**config.mk**
```make
export PLATFORM = ihp-sg13g2
export DESIGN_NAME = bank_accounter
export DESIGN_NICKNAME = d
export VERILOG_FILES = /design/src/rtl/bank_accounter.sv
export SDC_FILE = /design/constraint.sdc
export NUM_CORES = 1
export LEC_CHECK = 0
export ABC_AREA = 1
export BUFFER_PORTS_ARGS = -buffer_cell sg13g2_buf_2
export CAP_MARGIN = 20
export CORE_ASPECT_RATIO = 1.5
export CORE_MARGIN = 22
export CORE_UTILIZATION = 40
export DETAILED_ROUTE_END_ITERATION = 10
export PLACE_DENSITY = 0.66
export SYNTH_ARGS = -nofsm -noshare
export SYNTH_HDL_FRONTEND = slang
export SYNTH_SLANG_ARGS = --single-unit
```
**constraint.sdc**
```tcl
create_clock -name aclk -period 1.3 [get_ports aclk]
set_input_delay 0.26 -clock aclk [delete_from_list [all_inputs] [get_ports aclk]]
set_output_delay 0.26 -clock aclk [all_outputs]
set_load 0.05 [all_outputs]
```
**src/rtl/bank_accounter.sv**
```systemverilog
// bank_accounter: per-address record of which write bank holds the newest data.
// Write agents update the record one cycle after their write; read agents get a
// combinational bank selector (read-first against same-cycle writes). Cycles in
// which any address sees two or more writers are counted in a saturating counter.
module bank_accounter #(
  parameter int ADDR_WIDTH      = 3,
  parameter int NB_WRAGENT      = 2,
  parameter int NB_RDAGENT      = 2,
  parameter int WRITE_COLLISION = 1,
  parameter int SELECT_WIDTH    = (NB_WRAGENT == 1 ? 1 : $clog2(NB_WRAGENT)) + WRITE_COLLISION,
  parameter int CNT_WIDTH       = 8
) (
  input  logic                               aclk,
  input  logic                               aresetn,
  input  logic [NB_WRAGENT-1:0]              wren,
  input  logic [NB_WRAGENT*ADDR_WIDTH-1:0]   wraddr,
  input  logic [NB_RDAGENT-1:0]              rden,
  input  logic [NB_RDAGENT*ADDR_WIDTH-1:0]   rdaddr,
  output logic [NB_RDAGENT*SELECT_WIDTH-1:0] bank_select,
  input  logic                               cnt_clear,
  output logic [CNT_WIDTH-1:0]               wrcollision_cnt
);

  localparam int DEPTH = 2 ** ADDR_WIDTH;
  localparam int IDX_W = SELECT_WIDTH - WRITE_COLLISION;

  logic [SELECT_WIDTH-1:0] entry_q  [DEPTH];
  logic [SELECT_WIDTH-1:0] wr_entry [DEPTH];
  logic [IDX_W-1:0]        wr_idx   [DEPTH];
  logic [DEPTH-1:0]        wr_hit;
  logic [DEPTH-1:0]        wr_multi;
  logic                    any_collision;

  // Resolve every address independently: who writes it, and is there more than one writer.
  // Agents are scanned in ascending order so the highest writing agent wins the index.
  always_comb begin
    wr_hit   = '0;
    wr_multi = '0;
    for (int a = 0; a < DEPTH; a++) begin
      wr_idx[a] = '0;
      for (int i = 0; i < NB_WRAGENT; i++) begin
        if (wren[i] && (wraddr[i*ADDR_WIDTH +: ADDR_WIDTH] == ADDR_WIDTH'(a))) begin
          if (wr_hit[a]) wr_multi[a] = 1'b1;
          wr_hit[a] = 1'b1;
          if (NB_WRAGENT > 1) wr_idx[a] = IDX_W'(i);
        end
      end
    end
  end

  assign any_collision = |wr_multi;

  // Assemble the new entry; the flag bit only exists when collisions are stored.
  generate
    if (WRITE_COLLISION == 1) begin : g_flag
      // Entry = {collision flag, bank index}.
      always_comb begin
        for (int a = 0; a < DEPTH; a++) wr_entry[a] = {wr_multi[a], wr_idx[a]};
      end
    end else begin : g_noflag
      // Entry = bank index only.
      always_comb begin
        for (int a = 0; a < DEPTH; a++) wr_entry[a] = wr_idx[a];
      end
    end
  endgenerate

  // Table of flops; only addresses written this cycle change.
  always_ff @(posedge aclk or negedge aresetn) begin
    if (!aresetn) begin
      for (int a = 0; a < DEPTH; a++) entry_q[a] <= '0;
    end else begin
      for (int a = 0; a < DEPTH; a++) begin
        if (wr_hit[a]) entry_q[a] <= wr_entry[a];
      end
    end
  end

  // Combinational lookup; reads see the pre-write contents (read-first).
  always_comb begin
    bank_select = '0;
    for (int r = 0; r < NB_RDAGENT; r++) begin
      if (rden[r])
        bank_select[r*SELECT_WIDTH +: SELECT_WIDTH] = entry_q[rdaddr[r*ADDR_WIDTH +: ADDR_WIDTH]];
    end
  end

  // Saturating collision-cycle counter; a clear overrides a same-cycle event.
  always_ff @(posedge aclk or negedge aresetn) begin
    if (!aresetn) begin
      wrcollision_cnt <= '0;
    end else if (cnt_clear) begin
      wrcollision_cnt <= '0;
    end else if (any_collision && (wrcollision_cnt != '1)) begin
      wrcollision_cnt <= wrcollision_cnt + 1'b1;
    end
  end

endmodule
```
==> results of run 1 <==
worst reg2reg max path, delay by kind of cell (launching register included):
kind,cells,stage delay (ps)
AND/OR/NAND/NOR,7,590
flip-flops,1,240
buffers and inverters,2,170
routing by layer:
| metal | up-vias | GRT usage | share of wire |
|---|---|---|---|
| Metal1 | 838 | - | - |
| Metal2 | 671 | 0.1351 | 0.57 |
| Metal5 | - | 0 | 0.00036 |
| Metal4 | 2 | 0.003209 | 0.042 |
| Metal3 | 42 | 0.07073 | 0.39 |
area by class of cell:
class / instances / area, um^2
sequential: 24 / 1176
fill: 443 / 3386
timing repair buffer: 47 / 402.8
clock buffer: 5 / 72.58
inverter: 39 / 214.1
multi-input combinational: 160 / 1354
cells by family after synthesis:
group,count (synthesis),share of synthesized area
AOI/OAI and AO/OA,50,0.1693
buffers and inverters,42,0.08598
DFF,24,0.4286
and+or+nand+nor,110,0.3162
sequential cells by signal, summed over array words and instances (netlist names):
name	count
wrcollision_cnt	8
entry_q	16
worst min-delay path by stage:
| stage | slack [ps] | end | cells after the start |
|---|---|---|---|
| global placement | 290 | entry_q[7] | 2 |
| detailed placement | 290 | wrcollision_cnt[7] | 2 |
| global route | 220 | wrcollision_cnt[7] | 2 |
| CTS | 220 | wrcollision_cnt[7] | 2 |
| floorplan | 280 | entry_q[9] | 2 |
| finish | 230 | wrcollision_cnt[7] | 2 |
power by group:
part	internal (mW)	total (mW)	switching, mW
sequential	1.07	1.10	0.0239
clock	0.142	0.296	0.154
combinational	0.0822	0.243	0.161
Yosys cell counts:
master	n
nand3_1	12
inv_1	38
nor3_1	6
o21ai_1	24
nor2_1	27
buf_1	3
inv_2	1
nand2_1	56
nor2b_1	1
dfrbpq_1	24
a22oi_1	4
nor3_2	1
nand4_1	1
a21oi_1	21
nand2_2	6
a21o_1	1
layout by cell type (no fill, tap or decap), drive strengths merged:
cell type,instances
a21o,1
nor3,7
nor2,27
nand4,1
nand3,12
a21oi,21
o21ai,24
inv,39
nand2,62
dfrbpq,24
nor2b,1
a22oi,4
buf,52
==> impl_results.html, run 1 <==
<table>
<tr><th>Metric</th><th>Value</th></tr>
<tr><th colspan="2">Route</th></tr>
<tr><td>Routed length on Metal3</td><td>between 2 and 2.5 mm</td></tr>
<tr><td>First-pass DRT Iterations</td><td>5</td></tr>
<tr><td>Count of vias placed by the detailed router</td><td>1553</td></tr>
<tr><td>Remaining DRCs</td><td>0</td></tr>
<tr><td>Routed length on Metal4</td><td>~240 um</td></tr>
<tr><td>Final routed wire length divided by cell count</td><td>just over 20 um</td></tr>
<tr><td>Wl on Metal2</td><td>about 3.2 mm</td></tr>
<tr><td>WL final</td><td>5.588 mm</td></tr>
<tr><td>Vias per inst</td><td>between 5 and 6</td></tr>
<tr><td>Initial drt markers</td><td>around 110</td></tr>
<tr><td>Remaining antenna violation count</td><td>0</td></tr>
<tr><th colspan="2">Global route</th></tr>
<tr><td>Initial antenna violation count</td><td>0</td></tr>
<tr><td>Global-route wire length before repair</td><td>between 8 and 9 mm</td></tr>
<tr><td>Total track usage</td><td>0.05022</td></tr>
<tr><td>Remaining global-route overflow</td><td>0</td></tr>
<tr><td>Vias in the first global route</td><td>between 1000 and 1500</td></tr>
<tr><td>Pin count of the biggest net entering global routing</td><td>9</td></tr>
<tr><th colspan="2">Clock network</th></tr>
<tr><td>CTS tree</td><td>built</td></tr>
<tr><td>Number of clock sinks</td><td>24</td></tr>
<tr><td>Clock-pin slew on the worst setup and hold paths</td><td>50 ps</td></tr>
<tr><td>Maximum level of the CTS H-tree</td><td>2</td></tr>
<tr><td>Cell chosen for the clock root</td><td>buf_4</td></tr>
<tr><td>Number of buffers inserted by hold repair at cts</td><td>0</td></tr>
<tr><td>CTS buffer count</td><td>5</td></tr>
<tr><td>Total of cells resized after clock tree synthesis</td><td>0</td></tr>
<tr><td>Number of buffers on the longest clock path</td><td>2</td></tr>
<tr><td>Clock network latency to the later pin of the worst-skew pair</td><td>190 ps</td></tr>
<tr><td>Number of setup buffers added after CTS</td><td>0</td></tr>
<tr><th colspan="2">Floorplanning</th></tr>
<tr><td>Boundary pin count</td><td>31</td></tr>
<tr><td>Die Wd</td><td>between 100 and 150 um</td></tr>
<tr><td>Initial Util</td><td>0.4154</td></tr>
<tr><td>Core Area</td><td>6604 um^2</td></tr>
<tr><td>Overall die area</td><td>~16000 um^2</td></tr>
<tr><td>Die H</td><td>approximately 150 um</td></tr>
<tr><td>Site Rows</td><td>26</td></tr>
<tr><td>Num tapcells</td><td>0</td></tr>
<tr><th colspan="2">Cells and area</th></tr>
<tr><td>Nets@finish</td><td>296</td></tr>
<tr><td>Proportion of layout cells with a drive suffix above 1</td><td>0.1745</td></tr>
<tr><td>Non-Filler Instances</td><td>roughly 280</td></tr>
<tr><td>Core occupancy in the finished layout</td><td>0.4874</td></tr>
<tr><td>Diode count</td><td>0</td></tr>
<tr><td>Post-route design area</td><td>roughly 3200 um^2</td></tr>
<tr><td>Area growth syn-to-layout</td><td>17.33%</td></tr>
<tr><th colspan="2">Place</th></tr>
<tr><td>Worst slack at placement</td><td>just over 70 ps</td></tr>
<tr><td>Number of buffers added on ports</td><td>30</td></tr>
<tr><td>Number of placed cells counting well taps</td><td>270</td></tr>
<tr><td>Placed cell areas</td><td>~3100 um^2</td></tr>
<tr><td>Half-perimeter wire length after detailed placement</td><td>4.793 mm</td></tr>
<tr><td>Routability-driven placement congestion ratio</td><td>about 0.51</td></tr>
<tr><th colspan="2">Timing</th></tr>
<tr><td>Worst slack on hold paths</td><td>approximately 230 ps</td></tr>
<tr><td>Final Worst Setup Slack</td><td>106.7 ps</td></tr>
<tr><td>Count of endpoints failing hold in the final timing report</td><td>0</td></tr>
<tr><td>Transition at the pin with the smallest max-transition slack</td><td>around 210 ps</td></tr>
<tr><td>Final worst-path cycle share</td><td>0.9180</td></tr>
<tr><td>Clock Skew</td><td>around 3 ps</td></tr>
<tr><td>Final total negative setup slack</td><td>0 ps</td></tr>
<tr><td>Setup violations, final</td><td>0</td></tr>
<tr><td>Max-fanout violation count</td><td>0</td></tr>
<tr><td>Timing-limited maximum frequency</td><td>roughly 0.84 GHz</td></tr>
<tr><td>Pins Over Slew Limit</td><td>0</td></tr>
<tr><td>Setup repair after global routing missed its margin</td><td>false</td></tr>
<tr><td>Worst-case headroom to the max-slew limit</td><td>0.9175</td></tr>
<tr><td>Minimum period implied by the final worst setup slack</td><td>approximately 1200 ps</td></tr>
<tr><th colspan="2">Critical path</th></tr>
<tr><td>Startpoint of the worst-slack reg-to-reg timing path</td><td>wrcollision_cnt[0]</td></tr>
<tr><td>R2R setup slack</td><td>about 190 ps</td></tr>
<tr><td>Worst setup endpoint</td><td>bank_select[1]</td></tr>
<tr><td>Critical Path AT</td><td>930 ps</td></tr>
<tr><td>Series of cell instances along the critical path</td><td>buf_2 -&gt; buf_1 -&gt; a21oi_1 -&gt; o21ai_1 -&gt; nand3_1 -&gt; nand2_1 -&gt; a21oi_2 -&gt; buf_2</td></tr>
<tr><td>Endpoint of the worst-slack reg-to-reg timing path</td><td>wrcollision_cnt[6]</td></tr>
<tr><td>Count of cell instances traversed by the critical path</td><td>8</td></tr>
<tr><td>Startpoint-to-endpoint class of the critical path</td><td>input pin to primary output</td></tr>
<tr><td>Longest individual stage delay on the worst path</td><td>roughly 150 ps</td></tr>
<tr><td>Startpoint type of the worst setup path</td><td>input pin</td></tr>
<tr><td>WP buf/inv</td><td>3</td></tr>
<tr><td>Kind of end point of the critical path</td><td>primary output</td></tr>
<tr><td>R2R depth</td><td>9</td></tr>
<tr><td>Required time at the worst-slack endpoint</td><td>approximately 1000 ps</td></tr>
<tr><td>Peak fanout along the critical path</td><td>5</td></tr>
<tr><td>Launch point of the worst path</td><td>rdaddr[2]</td></tr>
<tr><td>Cell mode on critical path</td><td>buf_2</td></tr>
<tr><td>Cell at the slowest stage of the critical path</td><td>buf_2</td></tr>
<tr><td>Delay-heaviest family, CP</td><td>buffers and inverters</td></tr>
<tr><th colspan="2">Yosys</th></tr>
<tr><td>Synth top area share</td><td>0.4286</td></tr>
<tr><td>Cells taking the most area after synthesis</td><td>dfrbpq_1, nand2_1, o21ai_1</td></tr>
<tr><td>Cell Area, Synth</td><td>2743 um^2</td></tr>
<tr><td>Synth Net Count</td><td>around 250</td></tr>
<tr><td>Flops &amp; latches, synth</td><td>24</td></tr>
<tr><td>Count of synthesis-stage warnings from yosys</td><td>1</td></tr>
<tr><td>Seq/Total Area, Yosys</td><td>0.4286</td></tr>
<tr><td>Cell variety after synth</td><td>16</td></tr>
<tr><td>Post-synthesis area per instance</td><td>roughly 12 um^2</td></tr>
<tr><td>Number of instances in the synthesized netlist</td><td>approximately 230</td></tr>
<tr><td>Top cell type by total area after synthesis</td><td>dfrbpq_1</td></tr>
<tr><th colspan="2">Pwr</th></tr>
<tr><td>Final total power</td><td>between 1.5 and 2 mW</td></tr>
<tr><td>IR Drop Worst-Case VDD</td><td>roughly 14 mV</td></tr>
<tr><td>Leakage power of the design</td><td>217.0 nW</td></tr>
<tr><td>PD cells</td><td>508.4 nW/um^2</td></tr>
<tr><th colspan="2">Min path</th></tr>
<tr><td>Startpoint of the lowest-slack hold path</td><td>cnt_clear</td></tr>
<tr><td>Worst min path class</td><td>input pin to flop</td></tr>
<tr><th colspan="2">Status</th></tr>
<tr><td>Status</td><td>finished, final reports clean</td></tr>
<tr><th colspan="2">Flow run</th></tr>
<tr><td>Max-capacitance violation count</td><td>0</td></tr>
</table>
Power figures use the tool's default switching activity.
==> run 2: changes to the inputs <==
==> constraint.sdc (replaced) <==
create_clock -name aclk -period 1.27 [get_ports aclk]
set_input_delay 0.254 -clock aclk [delete_from_list [all_inputs] [get_ports aclk]]
set_output_delay 0.254 -clock aclk [all_outputs]
set_load 0.05 [all_outputs]
==> impl_results.html, run 2 (synthesis results as in run 1) <==
<table>
<tr><th>Metric</th><th>Value</th></tr>
<tr><th colspan="2">Place</th></tr>
<tr><td>Routability-driven placement congestion ratio</td><td>0.5084</td></tr>
<tr><td>Half-perimeter wire length after detailed placement</td><td>4.825 mm</td></tr>
<tr><td>Number of buffers added on ports</td><td>30</td></tr>
<tr><th colspan="2">Global route</th></tr>
<tr><td>Initial antenna violation count</td><td>0</td></tr>
<tr><td>Vias in the first global route</td><td>around 1400</td></tr>
<tr><td>Total track usage</td><td>0.04838</td></tr>
<tr><td>Remaining global-route overflow</td><td>0</td></tr>
<tr><td>Global-route wire length before repair</td><td>approximately 8.5 mm</td></tr>
<tr><td>Pin count of the biggest net entering global routing</td><td>9</td></tr>
<tr><th colspan="2">Clock network</th></tr>
<tr><td>Cell chosen for the clock root</td><td>buf_4</td></tr>
<tr><td>CTS tree</td><td>built</td></tr>
<tr><td>Clock network latency to the later pin of the worst-skew pair</td><td>190 ps</td></tr>
<tr><td>Number of buffers on the longest clock path</td><td>2</td></tr>
<tr><td>Maximum level of the CTS H-tree</td><td>2</td></tr>
<tr><td>Clock-pin slew on the worst setup and hold paths</td><td>~50 ps</td></tr>
<tr><td>CTS buffer count</td><td>5</td></tr>
<tr><td>Number of clock sinks</td><td>24</td></tr>
<tr><th colspan="2">Critical path</th></tr>
<tr><td>Critical Path AT</td><td>940 ps</td></tr>
<tr><td>Kind of end point of the critical path</td><td>primary output</td></tr>
<tr><td>Required time at the worst-slack endpoint</td><td>about 1000 ps</td></tr>
<tr><td>Peak fanout along the critical path</td><td>8</td></tr>
<tr><td>R2R setup slack</td><td>about 160 ps</td></tr>
<tr><td>Startpoint type of the worst setup path</td><td>input pin</td></tr>
<tr><td>R2R depth</td><td>9</td></tr>
<tr><td>Startpoint-to-endpoint class of the critical path</td><td>input pin to primary output</td></tr>
<tr><th colspan="2">Timing</th></tr>
<tr><td>Setup repair after global routing missed its margin</td><td>false</td></tr>
<tr><td>Final worst-path cycle share</td><td>0.9399</td></tr>
<tr><td>Clock Skew</td><td>2.325 ps</td></tr>
<tr><td>Final total negative setup slack</td><td>0 ps</td></tr>
<tr><td>Timing-limited maximum frequency</td><td>approximately 0.84 GHz</td></tr>
<tr><td>Minimum period implied by the final worst setup slack</td><td>1194 ps</td></tr>
<tr><td>Worst-case headroom to the max-slew limit</td><td>0.9156</td></tr>
<tr><td>Setup violations, final</td><td>0</td></tr>
<tr><td>Max-fanout violation count</td><td>0</td></tr>
<tr><td>Count of endpoints failing hold in the final timing report</td><td>0</td></tr>
<tr><td>Pins Over Slew Limit</td><td>0</td></tr>
<tr><td>Transition at the pin with the smallest max-transition slack</td><td>about 210 ps</td></tr>
<tr><th colspan="2">Floorplanning</th></tr>
<tr><td>Core Area</td><td>between 6000 and 7000 um^2</td></tr>
<tr><td>Site Rows</td><td>26</td></tr>
<tr><td>Die H</td><td>between 100 and 150 um</td></tr>
<tr><td>Die Wd</td><td>~110 um</td></tr>
<tr><td>Boundary pin count</td><td>31</td></tr>
<tr><td>Initial Util</td><td>0.4154</td></tr>
<tr><td>Num tapcells</td><td>0</td></tr>
<tr><td>Overall die area</td><td>around 16000 um^2</td></tr>
<tr><th colspan="2">Cells and area</th></tr>
<tr><td>Most frequent cells in the layout</td><td>nand2_1, inv_1, buf_2, nor2_1</td></tr>
<tr><td>Core occupancy in the finished layout</td><td>0.4887</td></tr>
<tr><td>Most flops, register</td><td>entry_q</td></tr>
<tr><td>Area growth syn-to-layout</td><td>17.66%</td></tr>
<tr><td>Registers with the most flip-flops</td><td>entry_q: 16 flops, wrcollision_cnt: 8 flops</td></tr>
<tr><td>Proportion of layout cells with a drive suffix above 1</td><td>0.1775</td></tr>
<tr><td>Fillcell total</td><td>approximately 430</td></tr>
<tr><td>Nets@finish</td><td>~300</td></tr>
<tr><td>Diode count</td><td>0</td></tr>
<tr><td>Number of flip-flops under the largest register name</td><td>16</td></tr>
<tr><td>Most frequent standard cell in the layout excluding fill and tap cells</td><td>nand2_1</td></tr>
<tr><th colspan="2">Status</th></tr>
<tr><td>Status</td><td>finished, final reports clean</td></tr>
<tr><th colspan="2">Route</th></tr>
<tr><td>WL final</td><td>~5.5 mm</td></tr>
<tr><td>First-pass DRT Iterations</td><td>4</td></tr>
<tr><td>Final routed wire length divided by cell count</td><td>around 20 um</td></tr>
<tr><td>Vias per inst</td><td>about 5.4</td></tr>
<tr><td>Initial drt markers</td><td>65</td></tr>
<tr><td>Count of vias placed by the detailed router</td><td>1495</td></tr>
<tr><td>Remaining DRCs</td><td>0</td></tr>
<tr><td>Remaining antenna violation count</td><td>0</td></tr>
<tr><th colspan="2">Pwr</th></tr>
<tr><td>Final total power</td><td>~1.7 mW</td></tr>
<tr><td>Leakage power of the design</td><td>~220 nW</td></tr>
<tr><td>IR Drop Worst-Case VDD</td><td>6.097 mV</td></tr>
<tr><td>PD cells</td><td>approximately 520 nW/um^2</td></tr>
<tr><th colspan="2">Min path</th></tr>
<tr><td>Worst min path class</td><td>input pin to asynchronous set/reset pin</td></tr>
<tr><th colspan="2">Flow run</th></tr>
<tr><td>Max-capacitance violation count</td><td>0</td></tr>
</table>
[run 2: cell count changes in the layout (fill, tap and decap cells not counted), sizes merged]
cell,delta
buf,+1
[run 2: worst max-delay path: stages]
cell and delay, ps:
buf_2 90, inv_1 120, a21oi_1 110, o21ai_1 60
nand3_1 40, nand2_1 60, a21oi_2 60, buf_2 150
[run 2: per-layer routing]
layer | wire [um] | GRT usage | up-vias
Metal1 | - | - | 841
Metal2 | 3093 | 0.1342 | 610
Metal3 | 2066 | 0.06537 | 44
Metal4 | 351 | 0.002625 | 0
Metal5 | 0 | 0 | -
[run 2: stage by stage]
step / setup WS (ps) / instance area, um^2 / hold slack, ps / cells
2_1_floorplan: 69.15 / 2765 / 276.8 / 226
4_1_cts: 62.09 / 3226 / 284.4 / 276
5_1_grt: 4.959 / 3228 / 285.2 / 276
3_3_place_gp: 49.74 / 3153 / 290.1 / 271
6_report: 76.35 / 3228 / 289.0 / 276
3_5_place_dp: 41.87 / 3153 / 292.7 / 271
[run 2: layout make-up]
class / instances / area (um^2) / area share
multi-input combinational: 160 / 1354 / 0.4193
sequential: 24 / 1176 / 0.3642
timing repair buffer: 48 / 410.1 / 0.1270
inverter: 39 / 215.9 / 0.06689
clock buffer: 5 / 72.58 / 0.02248
[run 2: timing repair]
item / 4_1_cts / 5_1_grt
hold buffers: 0 / 0
setup buffers: 0 / 0
resized for setup: 0 / 1
setup endpoints to repair: 0 / 2
[run 2: power by group]
part	total (mW)	internal (mW)	switching (mW)
Sequential	1.12	1.10	0.0241
Combinational	0.249	0.0843	0.164
Clock	0.292	0.145	0.146
[run 2: final timing paths]
kind / from / end
worst min-delay path: aresetn / entry_q[1]
min in group aclk: entry_q[7] / entry_q[7]
worst max-delay path: rdaddr[5] / bank_select[2]
worst min register to register: entry_q[7] / entry_q[7]
worst max register to register: wrcollision_cnt[0] / wrcollision_cnt[6]
max in group asynchronous: aresetn / entry_q[7]
